[config.mk]
export PLATFORM = asap7
export DESIGN_NAME = kf_pad_bridge
export DESIGN_NICKNAME = d
export VERILOG_FILES = /design/src/rtl/kf_pad_pkg.sv /design/src/rtl/kf_pad_shreg.sv /design/src/rtl/kf_pad_bridge.sv
export SDC_FILE = /design/constraint.sdc
export NUM_CORES = 1
export LEC_CHECK = 0
export CORE_ASPECT_RATIO = 1.5
export CORE_MARGIN = 1
export CORE_UTILIZATION = 30
export CORNER = BC
export CTS_CLUSTER_SIZE = 8
export DETAILED_ROUTE_END_ITERATION = 8
export DONT_BUFFER_PORTS = 1
export PLACE_DENSITY_LB_ADDON = 0.15
export REMOVE_ABC_BUFFERS = 1
export SLEW_MARGIN = 20
export SYNTH_ARGS = -nofsm -noshare
export SYNTH_HDL_FRONTEND = slang
export SYNTH_SLANG_ARGS = --single-unit
[constraint.sdc]
# times in ps, capacitances in fF
create_clock -name clk -period 220 [get_ports clk]
set_clock_uncertainty 5 [all_clocks]
set_input_delay 22 -clock clk [delete_from_list [all_inputs] [get_ports clk]]
set_output_delay 22 -clock clk [all_outputs]
set_load 5 [all_outputs]
[src/rtl/kf_pad_pkg.sv]
`default_nettype none
// ============================================================================
// Module   : kf_pad_pkg
// Purpose  : Shared types and constants for the Kalman-filter pad bridge.
//            Holds the frame command and FSM state encodings, beat-count
//            helpers and the pad-width divisibility check.
// Revision : 1.0
// ============================================================================
package kf_pad_pkg;

  // Frame command carried on the header beat
  typedef enum logic [1:0] {
    CMD_NOP     = 2'b00,
    CMD_WR_DATA = 2'b01,
    CMD_WR_ROM  = 2'b10,
    CMD_RD_DATA = 2'b11
  } kf_cmd_e;

  // Bridge FSM states
  typedef enum logic [2:0] {
    ST_IDLE    = 3'd0,
    ST_RX_DATA = 3'd1,
    ST_RX_ROM  = 3'd2,
    ST_COMMIT  = 3'd3,
    ST_TX_WAIT = 3'd4,
    ST_TX      = 3'd5
  } kf_state_e;

  // Default geometry of the bridge
  localparam int DEF_PAD_W  = 4;
  localparam int DEF_DATA_W = 24;
  localparam int DEF_ADDR_W = 8;
  localparam int DEF_ROM_W  = 16;

  // Number of pad beats needed to move a payload of the given width
  function automatic int kf_beats(input int payload_w, input int pad_w);
    return payload_w / pad_w;
  endfunction

  function automatic int kf_max(input int a, input int b);
    return (a > b) ? a : b;
  endfunction

  // Pad width must split both the data word and the {addr, data} ROM word
  // into whole beats, otherwise the last beat would carry a partial nibble.
  function automatic bit kf_pad_w_ok(input int pad_w, input int data_w,
                                     input int addr_w, input int rom_w);
    if (pad_w <= 0) return 1'b0;
    return ((data_w % pad_w) == 0) && (((addr_w + rom_w) % pad_w) == 0);
  endfunction

  localparam int DEF_BD = kf_beats(DEF_DATA_W, DEF_PAD_W);
  localparam int DEF_BR = kf_beats(DEF_ADDR_W + DEF_ROM_W, DEF_PAD_W);
  localparam bit DEF_PAD_W_OK = kf_pad_w_ok(DEF_PAD_W, DEF_DATA_W, DEF_ADDR_W, DEF_ROM_W);

endpackage
`default_nettype wire

[src/rtl/kf_pad_shreg.sv]
`default_nettype none
// ============================================================================
// Module   : kf_pad_shreg
// Purpose  : Beat shift register shared by the receive and transmit paths.
//            New beats enter at the top, the outgoing beat is the bottom SW
//            bits; a parallel load overrides a shift.
// Revision : 1.0
// ============================================================================
module kf_pad_shreg #(
  parameter int W  = 24,
  parameter int SW = 4
) (
  input  logic          clk,
  input  logic          rst,
  input  logic          load_i,
  input  logic [W-1:0]  load_val_i,
  input  logic          shift_i,
  input  logic [SW-1:0] din_i,
  output logic [W-1:0]  shr_o,
  output logic [SW-1:0] lo_o
);

  logic [W-1:0] sr_q;

  // Value the register takes on a shift; also used to capture the last beat
  generate
    if (W > SW) begin : g_wide
      assign shr_o = {din_i, sr_q[W-1:SW]};
    end else begin : g_narrow
      assign shr_o = din_i;
    end
  endgenerate

  assign lo_o = sr_q[SW-1:0];

  // Load has priority over shift so frame ends and snapshots win
  always_ff @(posedge clk) begin
    if (rst) begin
      sr_q <= '0;
    end else if (load_i) begin
      sr_q <= load_val_i;
    end else if (shift_i) begin
      sr_q <= shr_o;
    end
  end

endmodule
`default_nettype wire

[src/rtl/kf_pad_bridge.sv]
`default_nettype none
// ============================================================================
// Module   : kf_pad_bridge
// Purpose  : Framed narrow-bus bridge between the pad ring and the Kalman
//            filter core. Receives write-data and ROM-write frames and
//            serves read-data frames over a PAD_W-bit handshaken bus.
// Revision : 1.0
// ============================================================================
module kf_pad_bridge
  import kf_pad_pkg::*;
#(
  parameter int PAD_W  = DEF_PAD_W,
  parameter int DATA_W = DEF_DATA_W,
  parameter int ADDR_W = DEF_ADDR_W,
  parameter int ROM_W  = DEF_ROM_W
) (
  input  logic              clk,
  input  logic              rst,
  input  logic              ext_valid,
  output logic              ext_ready,
  input  logic [1:0]        ext_cmd,
  input  logic [PAD_W-1:0]  ext_din,
  output logic [PAD_W-1:0]  ext_dout,
  output logic              ext_dout_vld,
  input  logic              ext_abort,
  output logic [DATA_W-1:0] core_data_in,
  output logic              core_data_in_vld,
  input  logic [DATA_W-1:0] core_data_out,
  input  logic              core_ready,
  output logic              rom_we,
  output logic [ADDR_W-1:0] rom_waddr,
  output logic [ROM_W-1:0]  rom_wdata
);

  localparam int RP_W = ADDR_W + ROM_W;
  localparam int BD   = kf_beats(DATA_W, PAD_W);
  localparam int BR   = kf_beats(RP_W, PAD_W);
  localparam int SR_W = kf_max(DATA_W, RP_W);
  localparam int CW   = $clog2(kf_max(BD, BR) + 1);

  generate
    if (!kf_pad_w_ok(PAD_W, DATA_W, ADDR_W, ROM_W)) begin : g_pad_w_check
      $error("kf_pad_bridge: PAD_W must divide DATA_W and ADDR_W+ROM_W");
    end
  endgenerate

  kf_state_e         state_q;
  logic [CW-1:0]     cnt_q;
  logic [DATA_W-1:0] core_data_in_q;
  logic              core_data_in_vld_q;
  logic              rom_we_q;
  logic [ADDR_W-1:0] rom_waddr_q;
  logic [ROM_W-1:0]  rom_wdata_q;
  logic              ext_dout_vld_q;

  logic              w_beat;
  logic              w_rx_last;
  logic              w_tx_last;
  logic              w_snap;
  logic              w_sh_load;
  logic              w_sh_shift;
  logic [SR_W-1:0]   w_sh_load_val;
  logic [SR_W-1:0]   w_sh_shr;
  logic [PAD_W-1:0]  w_sh_din;
  logic [PAD_W-1:0]  w_sh_lo;
  logic [RP_W-1:0]   w_rom_word;

  // Ready is a pure state decode; forced low while reset is held
  assign ext_ready = !rst && ((state_q == ST_IDLE)    || (state_q == ST_RX_DATA) ||
                              (state_q == ST_RX_ROM)  || (state_q == ST_TX));
  assign w_beat    = ext_valid && ext_ready;

  assign w_rx_last = w_beat && (((state_q == ST_RX_DATA) && (cnt_q == CW'(BD - 1))) ||
                                ((state_q == ST_RX_ROM)  && (cnt_q == CW'(BR - 1))));
  assign w_tx_last = w_beat && (state_q == ST_TX) && (cnt_q == CW'(BD - 1));
  assign w_snap    = (state_q == ST_TX_WAIT) && core_ready && !ext_abort;

  // The shift register is kept at zero outside a transmit frame, so its low
  // beat can drive ext_dout directly and still read 0 when nothing is valid.
  // Frame ends and aborts therefore reload it with zero.
  assign w_sh_load     = ext_abort || w_rx_last || w_tx_last || w_snap;
  assign w_sh_load_val = w_snap ? SR_W'(core_data_out) : '0;
  assign w_sh_shift    = w_beat && (state_q != ST_IDLE);
  assign w_sh_din      = (state_q == ST_TX) ? '0 : ext_din;
  assign w_rom_word    = w_sh_shr[SR_W-1 -: RP_W];

  kf_pad_shreg #(
    .W  (SR_W),
    .SW (PAD_W)
  ) u_shreg (
    .clk        (clk),
    .rst        (rst),
    .load_i     (w_sh_load),
    .load_val_i (w_sh_load_val),
    .shift_i    (w_sh_shift),
    .din_i      (w_sh_din),
    .shr_o      (w_sh_shr),
    .lo_o       (w_sh_lo)
  );

  // Frame FSM, beat counter and registered core/ROM outputs
  always_ff @(posedge clk) begin
    if (rst) begin
      state_q            <= ST_IDLE;
      cnt_q              <= '0;
      core_data_in_q     <= '0;
      core_data_in_vld_q <= 1'b0;
      rom_we_q           <= 1'b0;
      rom_waddr_q        <= '0;
      rom_wdata_q        <= '0;
      ext_dout_vld_q     <= 1'b0;
    end else begin
      core_data_in_vld_q <= 1'b0;
      rom_we_q           <= 1'b0;
      if (ext_abort) begin
        // Abort beats any beat acceptance, including the final one
        state_q        <= ST_IDLE;
        cnt_q          <= '0;
        ext_dout_vld_q <= 1'b0;
      end else begin
        unique case (state_q)
          ST_IDLE: begin
            if (w_beat) begin
              cnt_q <= '0;
              unique case (kf_cmd_e'(ext_cmd))
                CMD_WR_DATA: state_q <= ST_RX_DATA;
                CMD_WR_ROM:  state_q <= ST_RX_ROM;
                CMD_RD_DATA: state_q <= ST_TX_WAIT;
                default:     state_q <= ST_IDLE;
              endcase
            end
          end
          ST_RX_DATA: begin
            if (w_rx_last) begin
              core_data_in_q     <= w_sh_shr[SR_W-1 -: DATA_W];
              core_data_in_vld_q <= 1'b1;
              cnt_q              <= '0;
              state_q            <= ST_COMMIT;
            end else if (w_beat) begin
              cnt_q <= cnt_q + CW'(1);
            end
          end
          ST_RX_ROM: begin
            if (w_rx_last) begin
              rom_waddr_q <= w_rom_word[RP_W-1 -: ADDR_W];
              rom_wdata_q <= w_rom_word[ROM_W-1:0];
              rom_we_q    <= 1'b1;
              cnt_q       <= '0;
              state_q     <= ST_COMMIT;
            end else if (w_beat) begin
              cnt_q <= cnt_q + CW'(1);
            end
          end
          ST_COMMIT: begin
            state_q <= ST_IDLE;
          end
          ST_TX_WAIT: begin
            if (core_ready) begin
              ext_dout_vld_q <= 1'b1;
              cnt_q          <= '0;
              state_q        <= ST_TX;
            end
          end
          ST_TX: begin
            if (w_tx_last) begin
              ext_dout_vld_q <= 1'b0;
              cnt_q          <= '0;
              state_q        <= ST_IDLE;
            end else if (w_beat) begin
              cnt_q <= cnt_q + CW'(1);
            end
          end
          default: begin
            state_q <= ST_IDLE;
            cnt_q   <= '0;
          end
        endcase
      end
    end
  end

  assign ext_dout         = w_sh_lo;
  assign ext_dout_vld     = ext_dout_vld_q;
  assign core_data_in     = core_data_in_q;
  assign core_data_in_vld = core_data_in_vld_q;
  assign rom_we           = rom_we_q;
  assign rom_waddr        = rom_waddr_q;
  assign rom_wdata        = rom_wdata_q;

endmodule
`default_nettype wire

==> Yosys cells after proc, flatten, opt, wreduce, memory -nomap -nowiden <==
Index checks and enable logic that the tools add are counted.
W data, S select, Z words.
{ "classes": {"n_addsub": 1, "n_mul": 0, "n_div": 0, "n_lt_le_gt_ge": 0, "n_eq_ne": 13, "shifts": 0, "muxes": 20, "bitwise": 4, "n_reduce_logical": 32} }
{ "op_table": {"columns": ["cell", "count"], "rows": [
  ["$mux W24", 3],
  ["$mux W3", 9],
  ["$pmux W3 S5", 1],
  ["$pmux W3 S4", 1],
  ["$reduce_and A3 Y1", 4],
  ["$logic_and A1 B1 Y1", 10],
  ["$eq A3 B3 Y1 const B", 3],
  ["$pmux W3 S3", 1],
  ["$logic_or A1 B1 Y1", 7],
  ["$eq A3 B2 Y1 const B", 2],
  ["$ne A2 B2 Y1 const B", 3],
  ["$reduce_or A3 Y1", 2],
  ["$eq A2 B2 Y1 const B", 2],
  ["$mux W4", 1],
  ["$not A1 Y1", 4],
  ["$reduce_and A4 Y1", 1],
  ["$reduce_bool A2 Y1", 2],
  ["$reduce_or A2 Y1", 2],
  ["$add A3 B1 Y3 const B", 1],
  ["$eq A3 B1 Y1 const B", 1],
  ["$logic_not A3 Y1", 1],
  ["$mux W1", 3],
  ["$reduce_bool A3 Y1", 1],
  ["$eq A2 B1 Y1 const B", 1],
  ["3 further kinds", 4]
]} }
{ "word_totals": {"register_bits": 81, "latch_bits": 0, "mem_bits_rw": 0, "romBits": 0, "input_bits": 35, "output_inout_bits": 56, "elab_cells": 79, "n_memories": 0} }

==> Logic depth before layout (Yosys ltp) <==
Gate-level depths: netlist of the first run.
{ "logic_depth": {"word_depth": 11, "ltp_mapped": 8, "mapped_depth_nobuf": 6} }

==> Modules after synthesis <==
Synthesis of the first run repeated with hierarchy kept, for this count alone.
{ "hier_totals": {"cells_unflattened": 487, "hier_area_um2": 59.516} }
{ "modules_own_cells": {"columns": ["module", "instances", "cells_per_inst", "area_each_um2", "seq_area_each_um2"], "rows": [
  ["kf_pad_bridge", 1, 320, 39.541, 16.621],
  ["kf_pad_shreg", 1, 167, 19.975, 6.998]
]} }

==> Worst setup path after synthesis of the first run <==
Ideal clock, no wire load.
{ "synth_path": {"path_type": "register to register", "from": "register state_q[0]", "to": "register rom_waddr_q[0] (netlist: rom_waddr[0])", "setup_ps": 10.1, "arrival_time_ps": 199.4, "required_ps": 204.9, "path_slack_ps": 5.6, "stages_incl_launch_ff": 8, "path_buffers": 3, "synth_period_minus_slack_ps": 214.4, "cell_sequence": "DFFHQNx1 BUFx6f OA21x2 BUFx6f OR4x2 BUFx6f OR3x1 OA211x2"} }
{ "synth_via": {"elab_chain_len": 8, "word_cells_on_any_way": 14, "classes_between": "eq/ne (3); reduce/logical (11)"} }
{ "synth_lines": {"columns": ["element", "line", "source"], "rows": [
  ["start: declaration", "kf_pad_bridge.sv:47", "kf_state_e state_q;"],
  ["start signal: assignment", "kf_pad_bridge.sv:104", "state_q <= ST_IDLE;"],
  ["start signal: assignment", "kf_pad_bridge.sv:117", "state_q <= ST_IDLE;"],
  ["start signal: assignment", "kf_pad_bridge.sv:126", "CMD_WR_DATA: state_q <= ST_RX_DATA;"],
  ["$eq A3 B1 Y1 / $logic_not A3 Y1 (equally long branches)", "kf_pad_bridge.sv:69, kf_pad_bridge.sv:73", null],
  ["$logic_or A1 B1 Y1 (2 in a row)", "kf_pad_bridge.sv:69", "assign ext_ready = !rst && ((state_q == ST_IDLE) || (state_q == ST_RX_DATA) ||"],
  ["$logic_or A1 B1 Y1", "kf_pad_bridge.sv:70", "(state_q == ST_RX_ROM) || (state_q == ST_TX));"],
  ["$logic_and A1 B1 Y1", "kf_pad_bridge.sv:69", null],
  ["$logic_and A1 B1 Y1", "kf_pad_bridge.sv:71", "assign w_beat = ext_valid && ext_ready;"],
  ["$logic_and A1 B1 Y1", "kf_pad_bridge.sv:73", "assign w_rx_last = w_beat && (((state_q == ST_RX_DATA) && (cnt_q == CW'(BD - 1))) ||"],
  ["$reduce_and A3 Y1 (no line) (*)", null, null],
  ["end signal: assignment", "kf_pad_bridge.sv:145", "rom_waddr_q <= w_rom_word[RP_W-1 -: ADDR_W];"],
  ["end: declaration", "kf_pad_bridge.sv:52", "logic [ADDR_W-1:0] rom_waddr_q;"]
]} }
Every way passes the cells marked *; elsewhere a longest branch is shown, timed or not.
A chain may end at the register's enable or synchronous reset.

==> Final worst setup path of the first run <==
{ "layout_path": {"from": "register state_q[0]", "to": "register u_shreg.sr_q[0]"} }
{ "layout_via": {"elab_chain_len": 11, "word_cells_on_any_way": 26, "classes_between": "eq/ne (4); mux (2); reduce/logical (20)"} }
{ "layout_lines": {"columns": ["element", "line", "source"], "rows": [
  ["$eq A3 B1 Y1 / $logic_not A3 Y1 (equally long branches)", "kf_pad_bridge.sv:69, kf_pad_bridge.sv:73", null],
  ["$logic_or A1 B1 Y1 (2 in a row)", "kf_pad_bridge.sv:69", null],
  ["$logic_or A1 B1 Y1", "kf_pad_bridge.sv:70", null],
  ["$logic_and A1 B1 Y1", "kf_pad_bridge.sv:69", null],
  ["$logic_and A1 B1 Y1", "kf_pad_bridge.sv:71", null],
  ["$logic_and A1 B1 Y1, on equally long branches", "kf_pad_bridge.sv:73, kf_pad_bridge.sv:75", null],
  ["$logic_or A1 B1 Y1 / $logic_and A1 B1 Y1 (equally long branches)", "kf_pad_bridge.sv:81, kf_pad_bridge.sv:75", null],
  ["$logic_or A1 B1 Y1 (2 in a row)", "kf_pad_bridge.sv:81", "assign w_sh_load = ext_abort || w_rx_last || w_tx_last || w_snap;"],
  ["$mux W24 / $reduce_bool A2 Y1 (equally long branches)", null, null],
  ["end signal: assignment", "kf_pad_shreg.sv:41", "sr_q <= load_val_i;"],
  ["end signal: assignment", "kf_pad_shreg.sv:43", "sr_q <= shr_o;"],
  ["end: declaration", "kf_pad_shreg.sv:23", "logic [W-1:0] sr_q;"]
]} }
Parallel ways exist; a longest one is shown, timed or not.

==> metrics.csv, run 1 <==
metric,value,unit
fin_crit,211,ps
cts_tree,done,
rr_worst_depth,9,
hold_path_class,in -> reg,
synth-seq-cells,81,
avgSynthCellArea,0.130,sq um
clk_pin_slew_worst_paths,21,ps
nets,585,
cts_buffers,9,
start_kind,flop,
gp_congestion,0.529,
clock-sinks,81,
nFillCells,1015,
synth_top_area_frac,0.399,
slew_violations,0,
ioPinCount,91,
rows,63,
cp-end-kind,flop,
synthMostInstantiatedCell,INVx1,
vdd_drop_max,0.00484,V
synth_common_cells,"84 x INVx1, 81 x DFFHQNx1, 55 x NAND2x1",
max-slew-margin-rel,0.642,
dp_hpwl,1030,microns
die_w,13.5,microns
synth_cells,455,
drt_iter0_drc,145,
area_growth,21.7,%
drt_pass1_iterations,4,
avgRoutedWirePerCell,2.20,microns
ant_nets,0,
crit_arrival,247,ps
grt_max_degree,49,
io_buffers,0,
yosysTopAreaCell,DFFHQNx1,
drive_gt1_frac,0.405,
fmax,4740,MHz
netlist-cell-type-count,34,
max_cap_viol_count,0,
die-area,258,sq um
grt_pass1_vias,4346,
finalCritPeriodShare,0.958,
p_leak,0.0455,uW
start_util,0.305,
drc,0,
htreeDepth,3,
syn-cell-area,59.1,sq um
setup_violations,0,
synth_ff_type,DFFHQNx1,
viasPerCell,6.55,
grtUsageTotal,0.0720,
final_util,0.371,
routed_wl,1500,microns
crit_type,reg -> reg,
power_density,17200,nW/um^2
worstSkewPairLatency,49,ps
grt.m3_usage,0.159,
totalPowerFinal,1240,uW
yosysSeqAreaShare,0.399,
coreArea,194,sq um
grt_busiest_layer,M3,
final_cells,681,
cp.required,256,ps
hold_viol_final,0,
dieHeight,19.2,microns
clockRootBuffer,BUFx4,
netlist_top_cells_area,"DFFHQNx1 40%, OA211x2 9.7%, NAND2x1 8.1%, AOI221x1 6.9%, INVx1 6.2%",
yosysWarningCount,1,
holdPathStages,5,
status,completed,
m2_usage,0.140,
antennaDiodeCount,0,
placed_cells,571,
crit_fanout,24,
globalRoutem4Util,0.0189,
clockBufferDepth,2,
worst_slew_pin_slew,114,ps
r2r_slack,9,ps
grt-ovfl-total,0,
num_vias,4458,
synthArstFlopShare,0,
grt_first_pass_wirelength,2290,microns
final timing paths:
kind / start / to
max: state_q[0]$_SDFFE_PP0P_ / u_shreg.sr_q[0]$_SDFFE_PP0P_
min: ext_din[2] / rom_waddr[6]$_SDFFE_PP0P_
max reg2reg: state_q[0]$_SDFFE_PP0P_ / u_shreg.sr_q[0]$_SDFFE_PP0P_
min reg2reg: u_shreg.sr_q[7]$_SDFFE_PP0P_ / u_shreg.sr_q[7]$_SDFFE_PP0P_
kinds of logic (layout without fill, tap and decap cells):
kind of cell,count (synthesis),after routing,share of synthesized area
AOI/OAI and AO/OA,120,120,0.279
xor gates and xnor gates,3,3,0.00814
buffers and inverters,124,224,0.118
DFF,81,81,0.399
and+or+nand+nor,127,127,0.196
cell usage in the layout (no fill, tap or decap), types with 3 or more instances in the layout:
master / instances
OR4x1: 5
OAI21x1: 9
AO221x1: 21
BUFx4: 9
OR2x2: 6
BUFx6f: 6
AND2x2: 12
DFFHQNx1: 81
OA211x2: 49
NAND2x1: 54
OR3x4: 4
BUFx2: 90
OR3x1: 30
AO21x1: 8
AND3x1: 4
AOI221x1: 20
NOR2x1: 5
OA21x2: 3
INVx1: 84
BUFx3: 24
per-layer routing:
layer	wire, microns	up-vias
M1	-	1751
M2	542	2422
M3	789	210
M4	90	75
M5	76	0
M6	0	0
M7	0	-
sequential cells by signal, summed over array words and instances (netlist names):
register	count
state_q	3
rom_waddr	8
cnt_q	3
core_data_in_vld	1
rom_we	1
rom_wdata	16
ext_dout_vld	1
u_shreg.sr_q	24
core_data_in	24
cell type report:
class                   instances  area (sq um)  share of cell area
clock buffers                  13          1.94              0.0269
clock inverters                 3         0.496             0.00689
inverters                      86          3.81              0.0529
multi-input cells             250          28.6               0.397
flip-flops and latches         81          23.6               0.328
well taps                     126          3.67              0.0510
repair buffers                122          9.86               0.137
report_power, final:
part / switching [uW] / internal, uW
Sequential: 13.2 / 568
Clock: 219 / 240
Combinational: 107 / 92.4
critical path, cell delays in order (launching register included):
cell and delay [ps]:
DFFHQNx1 50, BUFx6f 18, NAND2x1 9, OR3x2 30, NOR2x1 11, BUFx10 23, NAND2x1 9, BUFx2 15
AOI221x1 10, BUFx2 18
repair_timing:
item                                    in CTS  in global routing
endpoints found under the setup margin       0                 14
endpoints found under the hold margin       41                  0
setup buffers                                0                  4
hold buffers                                90                  0
gates resized for setup                      0                  5
metrics by stage:
stage / setup TNS [ps] / hold slack (ps) / area, sq um / setup WS, ps
CTS: 0 / 1.63 / 71.4 / 2.93
detailed placement: 0 / 18.4 / 62.4 / 10.5
finish: 0 / 3.38 / 72.0 / 9.16
global route: -0.157 / 1.06 / 72.0 / -0.157
global placement: 0 / 22.7 / 62.4 / 9.81
floorplan: -5929 / 13.7 / 55.9 / -142
Power figures use the tool's default switching activity.
==> inputs of run 2 (changes only) <==
--- a/config.mk
+++ b/config.mk
@@ -12,7 +12,7 @@
 export CTS_CLUSTER_SIZE = 8
 export DETAILED_ROUTE_END_ITERATION = 8
 export DONT_BUFFER_PORTS = 1
-export PLACE_DENSITY_LB_ADDON = 0.15
+export PLACE_DENSITY = 0.48
 export REMOVE_ABC_BUFFERS = 1
 export SLEW_MARGIN = 20
 export SYNTH_ARGS = -nofsm -noshare
==> run 2 against run 1 <==
Net effect:
- sequential power about the same
- global-route usage decreased by 0.14 points
- routed wire length shrank 1.2%
- setup slack worse by 3.2 ps
- utilization rose by 0.33 points
- critical endpoint is now u_shreg.sr_q[21]$_SDFFE_PP0P_
- first-iteration DRC count fell by 13%
==> metrics.csv, run 2 (synthesized netlist as in run 1, its figures left out) <==
metric,value,unit,change
status,completed,,unchanged
multi_input_area,28.6,sq um,about the same
max_cap_viol_count,0,,unchanged
viasPerCell,6.54,,was 6.55
grt_busiest_layer,M3,,unchanged
clockRootBuffer,BUFx4,,unchanged
setup_violations,0,,unchanged
num_vias,4473,,"was 4,458"
worst_slew_pin_slew,118,ps,was 114 ps
hold_path_class,in -> reg,,unchanged
drt_pass1_iterations,5,,was 4
ioPinCount,91,,unchanged
crit_type,reg -> reg,,unchanged
gp_congestion,0.533,,was 0.529
nets,588,,was 585
hold_viol_final,0,,unchanged
clk_pin_slew_worst_paths,21,ps,about the same
drive_gt1_frac,0.405,,about the same
io_buffers,0,,unchanged
power_density,17900,nW/um^2,"was 17,200 nW/um^2"
grt-ovfl-total,0,,unchanged
grt.m3_usage,0.154,,was 0.159
dieHeight,19.2,microns,unchanged
cp.required,258,ps,was 256 ps
clockBufferDepth,2,,unchanged
start_util,0.305,,unchanged
drt_iter0_drc,126,,was 145
totalPowerFinal,1300,uW,was 1240 uW
fmax,4670,MHz,was 4740 MHz
antennaDiodeCount,0,,unchanged
die-area,258,sq um,unchanged
routed_wl,1480,microns,was 1500 microns
vdd_drop_max,0.00485,V,was 0.00484 V
grt_max_degree,49,,unchanged
max-slew-margin-rel,0.631,,was 0.642
finalCritPeriodShare,0.973,,was 0.958
grtUsageTotal,0.0706,,was 0.0720
fin_crit,214,ps,was 211 ps
die_w,13.5,microns,unchanged
final_cell_mix,"95 x BUFx2, 84 x INVx1, 81 x DFFHQNx1, 55 x NAND2x1, 49 x OA211x2",,"was 90 x BUFx2, 84 x INVx1, 81 x DFFHQNx1, 54 x NAND2x1, 49 x OA211x2"
crit_arrival,252,ps,was 247 ps
layout_setup_ws,5.94,ps,was 9.16 ps
post-place-ws,2.73,ps,was 10.5 ps
slew_violations,0,,unchanged
m2_usage,0.137,,was 0.140
rows,63,,unchanged
p_leak,0.0464,uW,was 0.0455 uW
grt_first_pass_wirelength,2230,microns,was 2290 microns
holdWs,4.47,ps,was 3.38 ps
grt_pass1_vias,4245,,"was 4,346"
cp-end-kind,flop,,unchanged
dp_hpwl,1040,microns,was 1030 microns
coreArea,194,sq um,unchanged
htreeDepth,3,,unchanged
crit_fanout,13,,was 24
start_kind,flop,,unchanged
avgRoutedWirePerCell,2.16,microns,was 2.20 microns
cts_tree,done,,unchanged
nFillCells,954,,"was 1,015"
worstSkewPairLatency,50,ps,was 49 ps
postCtsSetupBuffers,0,,unchanged
drc,0,,unchanged
globalRoutem4Util,0.0219,,was 0.0189
fin_tns_setup,0,ps,unchanged
seq_area,23.6,sq um,unchanged
ant_nets,0,,unchanged
final_common_cell,BUFx2,,unchanged
area_growth,22.8,%,was 21.7%
clock-sinks,81,,unchanged
cts_buffers,9,,unchanged
[run 2: changes by cell type in the layout (fill, tap and decap cells not counted), sizes merged]
cell | before | now
INV | 88 | 90
BUF | 135 | 137
CKINVDC | 1 | 0
[run 2: per-layer routing]
layer,routed length [microns],vias to the layer above
M7,0,-
M6,0,0
M5,74,0
M4,100,69
M3,780,234
M2,524,2413
M1,-,1757
[run 2: path summary, 6_finish.rpt]
| check | cells past startpoint | endpoint | from | slack [ps] |
|---|---|---|---|---|
| worst min register to register | 1 | u_shreg.sr_q[2]$_SDFFE_PP0P_ | u_shreg.sr_q[2]$_SDFFE_PP0P_ | 38 |
| worst max-delay path | 8 | u_shreg.sr_q[21]$_SDFFE_PP0P_ | state_q[1]$_SDFFE_PP0P_ | 6 |
| worst max register to register | 8 | u_shreg.sr_q[21]$_SDFFE_PP0P_ | state_q[1]$_SDFFE_PP0P_ | 6 |
| worst min-delay path | 5 | core_data_in[23]$_SDFFE_PP0P_ | ext_din[3] | 4 |
[run 2: worst max-delay path, cell delays in order (launching register included)]
cell and delay (ps):
DFFHQNx1 48, BUFx4f 24, NAND2x1 11, OR3x1 31, NOR2x1 17, BUFx6f 20
AND2x2 18, BUFx2 12, OA211x2 17
[run 2: stage by stage]
stage	instance area (sq um)	util	cells
6_report	72.6	0.375	684
4_1_cts	72.4	0.374	684
3_5_place_dp	62.9	0.324	573
3_3_place_gp	62.9	0.324	573
5_1_grt	72.6	0.375	684
2_1_floorplan	55.9	-	417
[run 2: area by class of cell]
cell class / count / area share
Clock inverter: 4 / 0.00562
Multi-Input combinational cell: 250 / 0.394
Inverter: 86 / 0.0524
Tap cell: 126 / 0.0506
Sequential cell: 81 / 0.325
Clock buffer: 12 / 0.0307
Timing Repair Buffer: 125 / 0.142
[run 2: power by group]
group          leakage [uW]  internal [uW]  switching, uW  total [uW]
sequential           0.0133            568           13.6         582
clock               0.00238            293            232         525
combinational        0.0308           91.0            105         196
[run 2: repair_timing]
| item | 4_1_cts | 5_1_grt |
|---|---|---|
| endpoints found under the hold margin | 41 | 0 |
| setup endpoints to repair | 0 | 3 |
| hold buffers | 95 | 0 |
| resized for setup | 0 | 3 |
==> inputs of run 3 (changes only) <==
--- a/config.mk
+++ b/config.mk
@@ -12,7 +12,6 @@
 export CTS_CLUSTER_SIZE = 8
 export DETAILED_ROUTE_END_ITERATION = 8
 export DONT_BUFFER_PORTS = 1
-export PLACE_DENSITY = 0.48
 export REMOVE_ABC_BUFFERS = 1
 export SLEW_MARGIN = 20
 export SYNTH_ARGS = -nofsm -noshare
==> constraint.sdc (replaced) <==
# times in ps, capacitances in fF
create_clock -name clk -period 190 [get_ports clk]
set_clock_uncertainty 5 [all_clocks]
set_input_delay 19 -clock clk [delete_from_list [all_inputs] [get_ports clk]]
set_output_delay 19 -clock clk [all_outputs]
set_load 5 [all_outputs]
==> run 3 against run 2 <==
Net effect:
- the flow now finishes with violations (setup timing)
- global-route usage about the same
- register-to-register slack worse by 15 ps
- worst hold slack got worse by 2.4 ps
- via count grew 4.8%
- sequential cell count is the same
- sequential share of layout area fell by 1.9 points
- routed wire length rose by 5.9%
- non-clock buffer count up 43
- critical path depth down 2
- die area is the same
- clock power fell by 4%
- clock-buffer cell count is 1 lower
==> metrics.csv, run 3 (synthesized netlist as in run 1, its figures left out) <==
metric,value,unit,change
status,"finished, violations left",,was completed
violations,setup timing,,
avgRoutedWirePerCell,2.16,microns,about the same
area_growth,30.6,%,was 22.8%
final_cell_mix,"112 x BUFx2, 84 x INVx1, 81 x DFFHQNx1, 49 x NAND2x1, 49 x OA211x2",,"was 95 x BUFx2, 84 x INVx1, 81 x DFFHQNx1, 55 x NAND2x1, 49 x OA211x2"
htreeDepth,3,,unchanged
ioPinCount,91,,unchanged
num_vias,4686,,"was 4,473"
critPathTopFamily,simple AND/OR/NAND/NOR gates,,unchanged
dp_hpwl,1050,microns,was 1040 microns
grt_pass1_vias,4318,,"was 4,245"
final_util,0.398,,was 0.375
netSwitchingFraction,0.286,,was 0.269
crit_type,reg -> reg,,unchanged
rows,63,,unchanged
clk_pin_slew_worst_paths,22,ps,was 21 ps
cp.required,226,ps,was 258 ps
start_kind,flop,,unchanged
viasPerCell,6.45,,was 6.54
worst_slew_pin_slew,99.5,ps,was 118 ps
max_cap_viol_count,0,,unchanged
gp_congestion,0.549,,was 0.533
grt_max_degree,49,,unchanged
antennaDiodeCount,0,,unchanged
vdd_drop_max,0.00558,V,was 0.00485 V
setup_violations,72,,was 0
cp-end-kind,flop,,unchanged
io_buffers,0,,unchanged
slowest_stage,OR5x2,,was DFFHQNx1
drc,0,,unchanged
routed_wl,1570,microns,was 1480 microns
grt-ovfl-total,0,,unchanged
final_common_cell,BUFx2,,unchanged
slew_violations,0,,unchanged
power_frac_seq,0.466,,was 0.446
wl_m3,858,microns,was 780 microns
finalCritPeriodShare,1.05,,was 0.973
coreArea,194,sq um,unchanged
cts_buffers,9,,unchanged
p_leak,0.0513,uW,was 0.0464 uW
fmax,5010,MHz,was 4670 MHz
cts_tree,done,,unchanged
p_int,1030,uW,was 952 uW
slowest_delay,53,ps,was 48 ps
grtUsageTotal,0.0704,,was 0.0706
wl_m4,115,microns,was 100 microns
p_clk_frac,0.349,,was 0.403
layout_setup_ws,-9.50,ps,was 5.94 ps
clockRootBuffer,BUFx4,,unchanged
clock-sinks,81,,unchanged
hold_path_class,in -> reg,,unchanged
nets,631,,was 588
p_switching,414,uW,was 350 uW
ant_nets,0,,unchanged
grt_first_pass_wirelength,2260,microns,was 2230 microns
rsz0062_at_grt,yes,,
crit_arrival,235,ps,was 252 ps
hold_viol_final,0,,unchanged
crit_fanout,7,,was 13
holdWs,2.10,ps,was 4.47 ps
start_util,0.305,,unchanged
fin_crit,200,ps,was 214 ps
max-slew-margin-rel,0.689,,was 0.631
drt_pass1_iterations,5,,unchanged
crit_buf_inv,2,,was 3
comb_power_share,0.185,,was 0.151
worstPathCellList,"BUFx3, NAND2x1, OR5x2, BUFx6f, NAND2x2, OA211x2",,"was BUFx4f, NAND2x1, OR3x1, NOR2x1, BUFx6f, AND2x2, BUFx2, OA211x2"
drt_iter0_drc,98,,was 126
die-area,258,sq um,unchanged
clockBufferDepth,2,,unchanged
m2Wirelength,504,microns,was 524 microns
worstSkewPairLatency,49,ps,was 50 ps
die_w,13.5,microns,unchanged
drive_gt1_frac,0.464,,was 0.405
dieHeight,19.2,microns,unchanged
power_density,18700,nW/um^2,"was 17,900 nW/um^2"
-- run 3: changes by cell type in the layout (fill, tap and decap cells not counted), moves of 6 or more --
cell     previous run  this run
NAND2x2             0         6
BUFx6f             12        23
BUFx2              95       112
BUFx3              17        29
NAND2x1            55        49
-- run 3: worst paths after layout --
kind                           startpoint  slack, ps                            end  cells past startpoint
max reg2reg       state_q[1]$_SDFFE_PP0P_        -10  core_data_in[18]$_SDFFE_PP0P_                      6
min                                   rst          2  u_shreg.sr_q[15]$_SDFFE_PP0P_                      2
max               state_q[1]$_SDFFE_PP0P_        -10  core_data_in[18]$_SDFFE_PP0P_                      6
min reg2reg  u_shreg.sr_q[7]$_SDFFE_PP0P_         37   u_shreg.sr_q[7]$_SDFFE_PP0P_                      1
-- run 3: final cells by class --
class	count	area (sq um)
fillers	893	117
multi-input cells	250	29.2
flip-flops and latches	81	23.6
repair buffers	168	14.6
inverters	86	3.83
well taps	126	3.67
clock buffers	11	1.59
clock inverters	5	0.729
-- run 3: repair_timing --
action,4_1_cts,5_1_grt
hold buffers,60,49
gates cloned,4,2
setup endpoints to repair,71,76
hold endpoints to repair,40,24
resized for setup,18,12
pin swaps,15,18
setup buffers,3,1
-- run 3: worst register-to-register path, delay by kind of cell (launching register included) --
kind	cells	stage delay, ps
AO/OA/AOI/OAI	1	19
buffers and inverters	2	43
flip-flops	1	49
AND/OR/NAND/NOR	3	75
-- run 3: power by group through the flow --
stage	combinational [uW]	clock [uW]	sequential (uW)
3_3_place_gp	198	0	699
2_1_floorplan	131	0	702
4_1_cts	236	506	674
6_report	268	505	674
5_1_grt	279	523	675
3_5_place_dp	199	0	700
-- run 3: through the flow --
stage / cells / TNS, ps / area, sq um / power, uW / setup slack, ps
2_1_floorplan: 417 / -8134 / 55.9 / 834 / -169
3_3_place_gp: 592 / -309 / 64.9 / 897 / -12.8
3_5_place_dp: 592 / -367 / 64.9 / 898 / -13.3
4_1_cts: 675 / -236 / 72.8 / 1420 / -7.00
5_1_grt: 727 / -768 / 77.2 / 1480 / -14.3
6_report: 727 / -336 / 77.2 / 1450 / -9.50
-- run 3: layer usage --
metal  part of all wire  vias up  global-route usage
M2                 0.32     2481               0.130
M3                 0.55      285               0.159
M6                    0        0                   0
M5                0.056        0              0.0297
M1                    -     1842                   -
M4                0.073       78              0.0216
M7                    0        -                   0
